File: config.mk
export PLATFORM = asap7
export DESIGN_NAME = sgd_add_tree_acc
export DESIGN_NICKNAME = d
export VERILOG_FILES = /design/src/rtl/sgd_add_tree_acc.sv
export SDC_FILE = /design/constraint.sdc
export NUM_CORES = 1
export LEC_CHECK = 0
export BUFFER_PORTS_ARGS = -buffer_cell BUFx2_ASAP7_75t_R
export CORE_MARGIN = 2
export CORE_UTILIZATION = 50
export CORNER = BC
export CTS_BUF_LIST = BUFx4_ASAP7_75t_R
export CTS_CLUSTER_SIZE = 28
export DETAILED_ROUTE_END_ITERATION = 6
export MAX_ROUTING_LAYER = M5
export PLACE_DENSITY_LB_ADDON = 0.1
export SYNTH_ARGS = -nofsm -noshare
export SYNTH_HDL_FRONTEND = slang
export SYNTH_SLANG_ARGS = --single-unit
File: constraint.sdc
# times in ps, capacitances in fF
create_clock -name clk -period 430 [get_ports clk]
set_input_delay 21.5 -clock clk [delete_from_list [all_inputs] [get_ports clk]]
set_output_delay 21.5 -clock clk [all_outputs]
set_load 2 [all_outputs]
File: src/rtl/sgd_add_tree_acc.sv
// sgd_add_tree_acc
//   Masked adder tree over LANES = 2**TREE_DEPTH signed lanes, followed by a
//   saturating accumulate/output register. Each tree stage is registered and
//   grows by one bit, so the tree itself can never overflow. A single global
//   stall (advance) freezes every stage while a result waits downstream.
//
// Ports
//   clk             rising-edge clock
//   rst_n           synchronous reset, ACTIVE HIGH (legacy name kept)
//   acc_mode        0: one result per beat, 1: accumulate until last beat
//   v_input         lane operands (signed, DATA_WIDTH each)
//   v_input_enable  per-lane mask, a disabled lane contributes 0
//   v_input_valid   beat present
//   v_input_last    closes an accumulation group (mode 1 only)
//   v_input_ready   beat accepted when valid && ready
//   v_output        signed ACC_WIDTH result
//   v_output_valid  result present
//   v_output_ovf    result was saturated (qualified by v_output_valid)
//   v_output_ready  downstream accepts result
module sgd_add_tree_acc #(
    parameter int unsigned TREE_DEPTH = 3,
    parameter int unsigned DATA_WIDTH = 32,
    parameter int unsigned ACC_WIDTH  = 48
) (
    input  logic                         clk,
    input  logic                         rst_n,
    input  logic                         acc_mode,
    input  logic signed [DATA_WIDTH-1:0] v_input        [2**TREE_DEPTH],
    input  logic                         v_input_enable [2**TREE_DEPTH],
    input  logic                         v_input_valid,
    input  logic                         v_input_last,
    output logic                         v_input_ready,
    output logic signed [ACC_WIDTH-1:0]  v_output,
    output logic                         v_output_valid,
    output logic                         v_output_ovf,
    input  logic                         v_output_ready
);

    localparam int unsigned LANES = 2**TREE_DEPTH;

    localparam logic signed [ACC_WIDTH-1:0] ACC_MAX = {1'b0, {(ACC_WIDTH-1){1'b1}}};
    localparam logic signed [ACC_WIDTH-1:0] ACC_MIN = {1'b1, {(ACC_WIDTH-1){1'b0}}};

    logic advance;

    always_comb begin
        advance       = !v_output_valid || v_output_ready;
        v_input_ready = advance;
    end

    // Stage 0 is the masked input (combinational); stages 1..TREE_DEPTH are
    // registers holding LANES>>k partial sums of width DATA_WIDTH+k.
    genvar k;
    for (k = 0; k <= TREE_DEPTH; k++) begin : g_stage
        localparam int unsigned N = LANES >> k;
        localparam int unsigned W = DATA_WIDTH + k;

        logic signed [W-1:0] sum [N];
        logic                valid;
        logic                last;
        logic                mode;

        if (k == 0) begin : g_in
            always_comb begin
                for (int unsigned i = 0; i < N; i++) begin
                    sum[i] = v_input_enable[i] ? v_input[i] : '0;
                end
                valid = v_input_valid;
                last  = v_input_last;
                mode  = acc_mode;
            end
        end else begin : g_reg
            always_ff @(posedge clk) begin
                if (rst_n) begin
                    valid <= 1'b0;
                end else if (advance) begin
                    valid <= g_stage[k-1].valid;
                    last  <= g_stage[k-1].last;
                    mode  <= g_stage[k-1].mode;
                    for (int unsigned i = 0; i < N; i++) begin
                        sum[i] <= W'(g_stage[k-1].sum[2*i]) + W'(g_stage[k-1].sum[2*i+1]);
                    end
                end
            end
        end
    end

    logic                        tree_valid;
    logic                        tree_last;
    logic                        tree_mode;
    logic signed [ACC_WIDTH-1:0] tree_ext;
    logic signed [ACC_WIDTH-1:0] acc;
    logic signed [ACC_WIDTH-1:0] base;
    logic signed [ACC_WIDTH:0]   wide;
    logic signed [ACC_WIDTH-1:0] sat_sum;
    logic                        sat_hit;
    logic                        group_open;
    logic                        sticky;

    // One guard bit detects overflow of the accumulate add; clamp to the
    // representable range in the direction of the true sum.
    always_comb begin
        tree_valid = g_stage[TREE_DEPTH].valid;
        tree_last  = g_stage[TREE_DEPTH].last;
        tree_mode  = g_stage[TREE_DEPTH].mode;
        tree_ext   = ACC_WIDTH'(g_stage[TREE_DEPTH].sum[0]);
        base       = group_open ? acc : '0;
        wide       = (ACC_WIDTH+1)'(base) + (ACC_WIDTH+1)'(tree_ext);
        sat_hit    = wide[ACC_WIDTH] != wide[ACC_WIDTH-1];
        if (!sat_hit) begin
            sat_sum = wide[ACC_WIDTH-1:0];
        end else if (wide[ACC_WIDTH]) begin
            sat_sum = ACC_MIN;
        end else begin
            sat_sum = ACC_MAX;
        end
    end

    always_ff @(posedge clk) begin
        if (rst_n) begin
            acc            <= '0;
            group_open     <= 1'b0;
            sticky         <= 1'b0;
            v_output       <= '0;
            v_output_valid <= 1'b0;
            v_output_ovf   <= 1'b0;
        end else if (advance) begin
            v_output_valid <= 1'b0;
            if (tree_valid) begin
                if (!tree_mode) begin
                    // pass-through beat; an open group is left untouched
                    v_output       <= tree_ext;
                    v_output_ovf   <= 1'b0;
                    v_output_valid <= 1'b1;
                end else if (tree_last) begin
                    v_output       <= sat_sum;
                    v_output_ovf   <= sticky || sat_hit;
                    v_output_valid <= 1'b1;
                    acc            <= '0;
                    group_open     <= 1'b0;
                    sticky         <= 1'b0;
                end else begin
                    acc        <= sat_sum;
                    group_open <= 1'b1;
                    sticky     <= sticky || sat_hit;
                end
            end
        end
    end

endmodule

# Word level (Yosys, flattened, before mapping)
# Memory sizes are Yosys's and may differ from the RTL's.
# Index checks and enable logic that the tools add are counted.
[word_totals]
ff_bits = 109
ramBits = 235
inputBits = 270
elab_cells = 59
n_memories = 3
[memory_table]
columns = ["memory", "depth", "width", "rd", "rd_clocked_by_memory_dff", "write_ports", "line_no", "source"]
rows = [
  ["g_stage[1].sum", 4, 33, 4, 0, 4, "58", "logic signed [W-1:0] sum [N];"],
  ["g_stage[2].sum", 2, 34, 2, 0, 2, "58", ""],
  ["g_stage[3].sum", 1, 35, 1, 0, 1, "58", ""],
]
[classes]
add_sub_neg = 8
n_eq_ne = 2
muxes = 24
n_bitwise = 1
reduce_logical = 6
[ops]
columns = ["op", "count"]
rows = [
  ["48-bit 2-to-1 mux", 6],
  ["32-bit 2-to-1 mux", 8],
  ["32-bit by 32-bit adder with 33-bit output", 4],
  ["33-bit by 33-bit adder with 34-bit output", 2],
  ["48-bit by 35-bit adder with 49-bit output", 1],
  ["34-bit by 34-bit adder with 35-bit output", 1],
  ["1-bit 2-to-1 mux", 10],
  ["3-bit AND reduction", 2],
  ["1-bit logical OR", 2],
  ["2-bit != test, second input constant", 1],
  ["2-bit AND reduction", 1],
  ["1-bit zero test", 1],
  ["1-bit != test", 1],
  ["1-bit NOT", 1],
]

# Longest topological paths before layout
# Gate-level depths: netlist of the first run.
[logic_depth]
ltp_word = 6
depth_mapped = 20
depth_no_buf = 17

# Worst setup path after synthesis of the first run
# OpenSTA, ideal clock, no wires.
[synth_path]
kind = "register -> register"
start = "register group_open"
end = "register v_output[43]"
setup_ps = 15.1
t_arrival_ps = 452.7
setup_slack_ps = -37.8
stages_incl_launch_ff = 19
path_buffers = 3
synth_period_minus_slack_ps = 467.8
cell_sequence = "DFFHQNx1 -> BUFx6f -> OR2x2 -> XOR2x1 -> AND4x1 -> OA31x2 -> AO221x1 -> AO21x1 -> AOI21x1 -> OA211x2 -> OA21x2 -> AOI21x1 -> FAx1 -> BUFx6f -> XNOR2x2 -> BUFx2 -> OR3x1 -> NOR2x1 -> OA31x2"
[synth_between]
elab_chain_len = 6
[synth_lines]
columns = ["element", "line_no", "source"]
rows = [
  ["from (decl)", "97", "logic group_open;"],
  ["from (signal assigned)", "122", "group_open <= 1'b0;"],
  ["from (signal assigned)", "140", "group_open <= 1'b0;"],
  ["from (signal assigned)", "144", "group_open <= 1'b1;"],
  ["48-bit 2-to-1 mux (*)", "107", "base = group_open ? acc : '0;"],
  ["48-bit by 35-bit adder with 49-bit output (*)", "108", "wide = (ACC_WIDTH+1)'(base) + (ACC_WIDTH+1)'(tree_ext);"],
  ["48-bit 2-to-1 mux / 1-bit != test (equally long branches)", "112, 109", ""],
  ["48-bit 2-to-1 mux (*)", "110", "if (!sat_hit) begin"],
  ["48-bit 2-to-1 mux (*)", "135", "end else if (tree_last) begin"],
  ["48-bit 2-to-1 mux (*)", "130", "if (!tree_mode) begin"],
  ["to (signal assigned)", "132", "v_output <= tree_ext;"],
  ["to (signal assigned)", "136", "v_output <= sat_sum;"],
  ["to (decl)", "33", "output logic signed [ACC_WIDTH-1:0] v_output,"],
]
# Every way passes the cells marked *; elsewhere a longest branch is shown, timed or not. The select of a mux whose other input is x is not followed.
# A chain may end at the register's enable or synchronous reset.

# Worst setup path in the final report of the first run
[layout_path]
start = "register group_open"
end = "register v_output[35]"
# The elaborated chain is that of the path after synthesis.

==> results.toml, run 1 <==
[outcome]
outcome = "finished with violations"
violations = "setup timing"

[setup_path]
cp.arrival_ps = 528
cp_top_family = "compound AO/OA/AOI/OAI gates"
slowest_stage = "DFFHQNx3"
end_kind = "flop"
cpMostUsedCell = "OA21x2"
worstPathMaxFanout = 7
crit_buf_inv = 2
crit_path_start_kind = "flop"
r2r_slack_ps = -33
crit_path_max_incr_delay_ps = 61
cp_cell_sequence = "BUFx6f -> NOR2x2 -> XNOR2x2 -> AO32x1 -> AO21x1 -> AO221x1 -> AO21x2 -> AOI21x1 -> OA211x2 -> OA21x2 -> AOI21x1 -> FAx1 -> BUFx3 -> OR2x6 -> OR3x2 -> AND2x4 -> OA21x2 -> OA21x2 -> NOR2x1"
crit_required_ps = 494
criticalPathCategory = "reg2reg"

[cts]
cts-root-buf = "BUFx4"
tritoncts = "done"
clkTransAtPathRegs_ps = 15
cts.sinks = 344
cts_max_path_buffers = 3
insertion_delay_ps = 81
htree_levels = 2
cts_buffers = 61

[detailed_routing]
firstDrtPassIters = 5
ant_nets = 0
wl_m3_mm = 6.30
via_per_inst = 7.75
wire_per_inst_um = 2.40
route.vias.total = 43449
wl_m4_mm = 1.07
dr.max_layer_used = "M5"
wirelength_mm = 13.5
drt-initial-drc-count = 1029
drc = 0
wl_m2_mm = 5.67

[timing]
finClkSkew_ps = 6.99
worstMarginPinSlew_ps = 182
slew_headroom_pct = 43.0
fin_crit_ps = 463
final_max_slew_viol_count = 0
rsz0062_at_grt = "true"
clock.fmax_ghz = 2.16
final.setup.worst_slack_ps = -33.1
fin_crit_sh_pct = 108
setup_viol = 91
finalHoldViolCount = 0

[yosys]
synth_cells = 4697
synthDistinctLibCells = 51
ys_top_cells_by_area = "DFFHQNx1 18%, XNOR2x2 10%, OA21x2 9.2%"
yosysTopAreaCell = "DFFHQNx1"
seq_area_frac_synth_pct = 18.2
synth_top_area_share_pct = 18.2
ys_seq_elements = 344
syn_nets = 4983
yosys_warnings = 1
async_flop_share_pct = 0
syn_area_um2 = 550
synth_top_flop_cell = "DFFHQNx1"
avgSynthCellArea_um2 = 0.117

[global_route]
first_global_vias = 39136
grt_pass1_wl_mm = 20.5
track_usage_pct = 14.5
gr-total-overflow = 0
grt_max_degree = 67

[floorplan]
dieArea_um2 = 1380
core_um2 = 1090
dieWidth_um = 37.2
io_pins = 321
start_util_pct = 50.5
fp.dieH_um = 37.2
placementRows = 122

[power_and_ir_drop]
p_per_area_nw_per_um2 = 13600
p_total_w = 0.00833
irDropWorstVdd_mv = 5.54
p_leak_nw = 451

[finish]
synthToLayoutAreaGrowth_pct = 11.1
diodes = 0
drive_gt1_share_pct = 53.9
final_cell_mix = "527 x BUFx2, 498 x OA21x2, 454 x NAND2x1"
nNetsFinal = 5545
fill_cells = 6324
layout_commonest_cell = "BUFx2"
final_cells = 5606

[placed_design]
hpwlAfterDp_mm = 10.8
io_buffers = 320
gp_congestion = 0.688
placed_cells_incl_taps = 5273

[min_path]
hold_path_class = "in2reg"

[job]
max_cap_violations = 0
timing repair:
action | 4_1_cts | 5_1_grt
endpoints found under the setup margin | 90 | 96
gates resized for setup | 41 | 29
setup buffers | 9 | 10
hold endpoints to repair | 90 | 0
hold buffers | 207 | 0
pin swaps | 22 | 14
cloned | 3 | 1
area by class of cell:
| type | instances | area, um2 | area share (%) |
|---|---|---|---|
| multi-input combinational | 3760 | 415 | 67.9 |
| sequential | 344 | 100 | 16.4 |
| timing repair buffer | 784 | 63.8 | 10.4 |
| inverter | 308 | 13.6 | 2.23 |
| tap | 306 | 8.92 | 1.46 |
| clock buffer | 81 | 8.27 | 1.35 |
| clock inverter | 23 | 1.40 | 0.229 |
worst register-to-register path, stage delays in order (launching register included):
cell	delay (ps)
DFFHQNx3	61
BUFx6f	24
NOR2x2	10
XNOR2x2	27
AO32x1	26
AO21x1	22
AO221x1	27
AO21x2	23
AOI21x1	13
OA211x2	24
OA21x2	17
AOI21x1	9
FAx1	32
BUFx3	23
OR2x6	21
OR3x2	31
AND2x4	23
OA21x2	15
OA21x2	13
NOR2x1	7
cells in the mapped netlist (9+ instances only):
master      n
OA21x2    498
NAND2x1   457
AND2x2    426
XNOR2x2   358
DFFHQNx1  344
AO21x1    339
INVx1     307
BUFx2     251
NOR2x1    175
OA211x2   160
XOR2x2    149
MAJx2     146
AND3x1    141
OR2x2     141
AND4x1    120
OR3x1     101
OAI21x1    99
AOI21x1    66
OR4x1      63
AO32x1     57
OAI22x1    37
AO221x1    32
AOI211x1   21
NOR3x1     17
BUFx3      16
FAx1       16
OA31x2     15
NAND3x1    14
AOI221x1   13
OA22x2     12
OR5x1      12
AO211x2    11
AOI22x1    11
AO22x1      9
BUFx4f      9
final timing paths:
kind                                       from               endpoint  cells after the start
worst max register to register       group_open           v_output[35]                     19
worst min register to register  g_stage[2].last        g_stage[2].last                      1
worst max-delay path                 group_open           v_output[35]                     19
worst min-delay path                v_input[58]  g_stage[1].sum[3][26]                      6
kinds of logic (layout without fill, tap and decap cells):
logic type	count (synthesis)	count (layout)	share of synthesized area [%]
compound gates	1407	1407	28.5
xor+xnor	511	511	14.9
buf+inv	593	1196	6.54
flops	344	344	18.2
fa+ha+maj	162	162	4.08
simple gates	1680	1680	27.8
where the power goes:
group / internal, W / switching (W) / total (W)
registers: 0.00171 / 0.000464 / 0.00218
logic: 0.00302 / 0.00219 / 0.00522
clock network: 0.000461 / 0.000477 / 0.000938
stage by stage:
| stage | cell area (um2) | hold slack [ps] | worst slack [ps] | TNS, ps | utilization [%] |
|---|---|---|---|---|---|
| 2_1_floorplan | 551 | 25.1 | -31.1 | -1263 | - |
| 3_3_place_gp | 582 | 35.2 | -34.1 | -1542 | 53.4 |
| 3_5_place_dp | 582 | 35.8 | -38.4 | -1822 | 53.4 |
| 4_1_cts | 609 | 0.108 | -28.7 | -1444 | 55.9 |
| 5_1_grt | 611 | 0.433 | -42.4 | -2734 | 56.1 |
| 6_report | 611 | 8.26 | -33.1 | -1881 | 56.1 |
state kept, by name, summed over array words and instances, names as in the netlist:
name and flops:
v_output 48, group_open 1, g_stage.valid 3, g_stage.mode 3
v_output_ovf 1, g_stage.sum 235, sticky 1, g_stage.last 3
acc 48, v_output_valid 1
routing by layer:
| metal | up-vias | global-route usage [%] |
|---|---|---|
| M7 | - | - |
| M6 | 0 | - |
| M5 | 0 | 2.24 |
| M4 | 289 | 2.41 |
| M3 | 2036 | 22.0 |
| M2 | 23708 | 27.4 |
| M1 | 17416 | - |
(Power assumes the default switching activity.)
==> inputs of run 2 (changes only) <==
Settings changed: CORE_UTILIZATION 50 to 25, HOLD_SLACK_MARGIN set to 10.0, REMOVE_ABC_BUFFERS set to 1.
==> results.toml, run 2 (same netlist as run 1, synthesis figures left out) <==
[detailed_routing]
firstDrtPassIters = 4
drt-initial-drc-count = 943
ant_nets = 0
drc = 0
wirelength_mm = 17.3
route.vias.total = 45839
via_per_inst = 7.30
wire_per_inst_um = 2.76

[timing]
final_max_slew_viol_count = 0
slew_headroom_pct = 51.1
fin_crit_ps = 468
fin_tns_setup_ps = -2577
final.setup.worst_slack_ps = -37.8
finClkSkew_ps = 7.31
finalHoldViolCount = 0
setup_viol = 95
clock.fmax_ghz = 2.14
worstMarginPinSlew_ps = 157
fin_crit_sh_pct = 109
rsz0062_at_grt = "true"

[outcome]
outcome = "finished with violations"
violations = "setup timing"

[floorplan]
placementRows = 173
dieArea_um2 = 2590
dieWidth_um = 50.9
io_pins = 321
start_util_pct = 25.2
core_um2 = 2190
fp.dieH_um = 50.9

[cts]
cts.sinks = 344
clkTransAtPathRegs_ps = 14
cts_max_path_buffers = 3
htree_levels = 3
insertion_delay_ps = 84
cts-root-buf = "BUFx4"
tritoncts = "done"
cts_buffers = 72

[finish]
final_cell_mix = "955 x BUFx2, 498 x OA21x2, 454 x NAND2x1"
drive_gt1_share_pct = 58.2
final_cells = 6283
nNetsFinal = 6092
top_register = "g_stage.sum"
fin_util_pct = 30.1
layout_commonest_cell = "BUFx2"
synthToLayoutAreaGrowth_pct = 19.5
largest_reg_flops = 235
diodes = 0
reg_top3 = "g_stage.sum: 235 flops, acc: 48 flops, v_output: 48 flops"
final_cell_area_um2 = 657

[power_and_ir_drop]
p_sw_w = 0.00332
comb_power_share_pct = 63.7
swShare_pct = 37.7
clkPwrFrac_pct = 11.7
irDropWorstVdd_mv = 3.80
p_leak_nw = 483
p_total_w = 0.00879
intPower_w = 0.00547
p_per_area_nw_per_um2 = 13400
p_seq_share_pct = 24.5

[global_route]
track_usage_pct = 10.0
gr-total-overflow = 0
grt_max_degree = 62
grt_pass1_wl_mm = 25.4
first_global_vias = 42776

[setup_path]
worstPathMaxFanout = 6
crit_required_ps = 498
crit_path_start_kind = "flop"
r2r_slack_ps = -38
criticalPathCategory = "reg2reg"
end_kind = "flop"
rr_worst_depth = 19
cp.arrival_ps = 535

[placed_design]
dpl-instance-area_um2 = 596
hpwlAfterDp_mm = 14.0
io_buffers = 320
placed_cells_incl_taps = 5507
gp_congestion = 0.615

[min_path]
hold_path_class = "in2reg"
hold_path_depth = 5

[job]
max_cap_violations = 0
## run 2: path summary, 6_finish.rpt
kind	startpoint	end
max	group_open	v_output[29]
min	v_output_ready	g_stage[3].valid
max reg2reg	group_open	v_output[29]
min reg2reg	g_stage[2].last	g_stage[2].last
## run 2: timing repair
| item | in CTS | in global routing |
|---|---|---|
| cloned | 0 | 1 |
| setup buffers | 8 | 14 |
| endpoints found under the setup margin | 97 | 97 |
| hold buffers | 635 | 0 |
| resized for setup | 24 | 40 |
| pin swaps | 21 | 25 |
| endpoints found under the hold margin | 186 | 0 |
## run 2: final cells by class
| class | count | area, um2 |
|---|---|---|
| Clock inverter | 29 | 1.78 |
| Timing Repair Buffer | 1320 | 105 |
| Sequential cell | 344 | 100 |
| Clock buffer | 89 | 9.08 |
| Multi-Input combinational cell | 3760 | 415 |
| Fill cell | 10867 | 1530 |
| Inverter | 308 | 13.7 |
| Tap cell | 433 | 12.6 |
## run 2: power by group through the flow
| stage | clock [W] | sequential, W | combinational, W |
|---|---|---|---|
| after floorplan | 0 | 0.00220 | 0.00430 |
| after global placement | 0 | 0.00221 | 0.00534 |
| after detailed placement | 0 | 0.00220 | 0.00534 |
| after CTS | 0.00106 | 0.00217 | 0.00559 |
| after global routing | 0.00111 | 0.00219 | 0.00585 |
| final | 0.00103 | 0.00216 | 0.00560 |
## run 2: routing by layer
| metal | global-route usage (%) | wire length (um) | up-vias |
|---|---|---|---|
| M7 | - | 0 | - |
| M6 | - | 0 | 0 |
| M5 | 1.50 | 485 | 0 |
| M4 | 1.60 | 828 | 291 |
| M3 | 15.5 | 8180 | 1378 |
| M2 | 18.8 | 7830 | 25656 |
| M1 | - | - | 18514 |
## run 2: through the flow
stage / setup slack [ps] / hold WS, ps
CTS: -38.7 / 10.0
global placement: -67.9 / 35.6
global route: -53.8 / 10.6
detailed placement: -71.4 / 35.9
finish: -37.8 / 20.0
floorplan: -915 / 16.2
## run 2: critical path: stages, from the launching register on
cell and delay [ps]:
DFFHQNx3 59, BUFx4f 22, BUFx3 20, NOR2x1 13, XNOR2x2 27, AO32x1 24, AO221x1 25, AO21x2 22
AOI21x1 13, OA211x2 24, OA21x2 17, AOI21x1 9, FAx1 38, BUFx3 23, OR2x2 20, OR3x2 29
BUFx3 17, OA211x2 25, OA21x2 14, NOR2x1 7
==> inputs of run 3 (changes only) <==
Settings changed: ABC_AREA set to 1.
==> results.toml, run 3 <==
[outcome]
outcome = "finished with violations"
violations = "setup timing"

[finish]
drive_gt1_share_pct = 40.0
nNetsFinal = 5632
layout_commonest_cell = "BUFx2"
reg_top3 = "g_stage.sum: 235 flops, acc: 48 flops, v_output: 48 flops"
fill_cells = 10237
top_register = "g_stage.sum"
diodes = 0
final_cell_mix = "937 x BUFx2, 571 x NOR2x1, 510 x AO21x1"
largest_reg_flops = 235
synthToLayoutAreaGrowth_pct = 19.2

[detailed_routing]
wl_m3_mm = 6.55
drt-initial-drc-count = 588
via_per_inst = 6.53
wl_m4_um = 538
drc = 0
wl_m2_mm = 5.99
ant_nets = 0
wirelength_mm = 13.7
wire_per_inst_um = 2.36
firstDrtPassIters = 5
route.vias.total = 37891

[yosys]
seq_area_frac_synth_pct = 20.4
syn_area_um2 = 491
synthDistinctLibCells = 41
yosys_warnings = 1
async_flop_share_pct = 0
ys_top_cells_by_area = "DFFHQNx1 20%, NOR2x1 10%, AOI21x1 9.5%"
synth_cells = 4350
synth_top_area_share_pct = 20.4
synth_common_cells = "576 x NOR2x1, 510 x AO21x1, 463 x INVx1, 438 x NAND2x1, 400 x AOI21x1"
synth_most_common_cell = "NOR2x1"
ys_seq_elements = 344
avgSynthCellArea_um2 = 0.113
synth_top_flop_cell = "DFFHQNx1"
yosysTopAreaCell = "DFFHQNx1"

[global_route]
grt_max_degree = 81
gr-total-overflow = 0
first_global_vias = 37322
track_usage_pct = 9.10
grt_pass1_wl_mm = 20.6

[setup_path]
crit_path_start_kind = "flop"
criticalPathCategory = "reg2reg"
worstPathMaxFanout = 5
crit_required_ps = 505
cp.arrival_ps = 507
end_kind = "flop"
r2r_slack_ps = -2

[timing]
clock.fmax_ghz = 2.31
slew_headroom_pct = 36.5
rsz0062_at_grt = "true"
timing.hold.ws_ps = 22.8
finalHoldViolCount = 0
fin_tns_setup_ps = -2.14
finClkSkew_ps = 6.52
worstMarginPinSlew_ps = 203
final_max_slew_viol_count = 0
final.setup.worst_slack_ps = -2.14
fin_crit_ps = 432
setup_viol = 1
fin_crit_sh_pct = 100

[floorplan]
dieWidth_um = 48.3
placementRows = 163
dieArea_um2 = 2340
fp.dieH_um = 48.3
io_pins = 321
start_util_pct = 25.2
core_um2 = 1950

[power_and_ir_drop]
p_per_area_nw_per_um2 = 12600
irDropWorstVdd_mv = 3.95
p_leak_nw = 400

[placed_design]
io_buffers = 320
gp_congestion = 0.624
place_ws_ps = -25.1
hpwlAfterDp_mm = 11.4

[job]
max_cap_violations = 0

[cts]
cts-root-buf = "BUFx4"
cts_max_path_buffers = 3
htree_levels = 3
cts.sinks = 344
cts_buffers = 71
clkTransAtPathRegs_ps = 13
tritoncts = "done"
insertion_delay_ps = 82

[min_path]
hold_path_class = "in2reg"
## run 3: through the flow
step           total power [W]  utilization, %  cells  instance area [um2]
2_1_floorplan          0.00561               -   4208                  480
5_1_grt                0.00774            30.1   5803                  585
6_report               0.00739            30.1   5803                  585
4_1_cts                0.00742            30.0   5797                  584
3_3_place_gp           0.00613            27.0   5040                  525
3_5_place_dp           0.00613            27.0   5040                  525
## run 3: path summary, 6_finish.rpt
kind / from / end / cells after the start
min: v_input[77] / g_stage[1].sum[2][14] / 9
max: group_open / acc[8] / 19
max reg2reg: group_open / acc[8] / 19
min reg2reg: g_stage[3].sum[0][24] / g_stage[3].sum[0][24] / 1
## run 3: logic make-up after synthesis
| family | share of synthesized area (%) |
|---|---|
| fa+ha+maj | 0.985 |
| xor+xnor | 13.0 |
| flops | 20.4 |
| simple gates | 29.3 |
| compound gates | 29.8 |
| buf+inv | 6.55 |
## run 3: cell type report
type	instances	area (um2)	area share, %
multi-input cells	3396	359	61.4
flip-flops and latches	344	100	17.1
repair buffers	1064	81.7	14.0
inverters	468	20.8	3.55
well taps	408	11.9	2.03
clock buffers	98	10.0	1.71
clock inverters	24	1.44	0.247
repair inverters	1	0.0583	0.00996
## run 3: power by group
| group | internal (W) | total, W | switching [W] |
|---|---|---|---|
| Sequential | 0.00166 | 0.00199 | 0.000327 |
| Clock | 0.000553 | 0.00106 | 0.000508 |
| Combinational | 0.00216 | 0.00434 | 0.00218 |
## run 3: critical path, stage by stage, from the launching register on
cell	delay, ps
DFFHQNx2	46
BUFx6f	19
BUFx12f	14
NOR2x2	13
XOR2x2	30
NOR2x2	9
AOI21x1	13
OAI21x1	15
NAND3x1	19
AOI21x1	17
OAI21x1	14
NAND2x1	11
AO221x1	27
FAx1	41
NOR2x1	26
BUFx3	24
BUFx4	25
AO21x1	18
AO22x1	19
AND2x2	15
## run 3: timing repair
action	CTS	global route
endpoints found under the setup margin	94	95
gates resized for setup	17	29
hold buffers	617	0
endpoints found under the hold margin	158	0
pin swaps	12	25
setup buffers	17	4
cloned	1	3
## run 3: metal layers
layer / track usage, % / up-vias / part of all wire (%)
M7: - / - / 0
M6: - / 0 / 0
M5: 1.91 / 0 / 4.7
M4: 1.46 / 352 / 3.9
M3: 14.3 / 870 / 48
M2: 16.2 / 20605 / 44
M1: - / 16064 / -
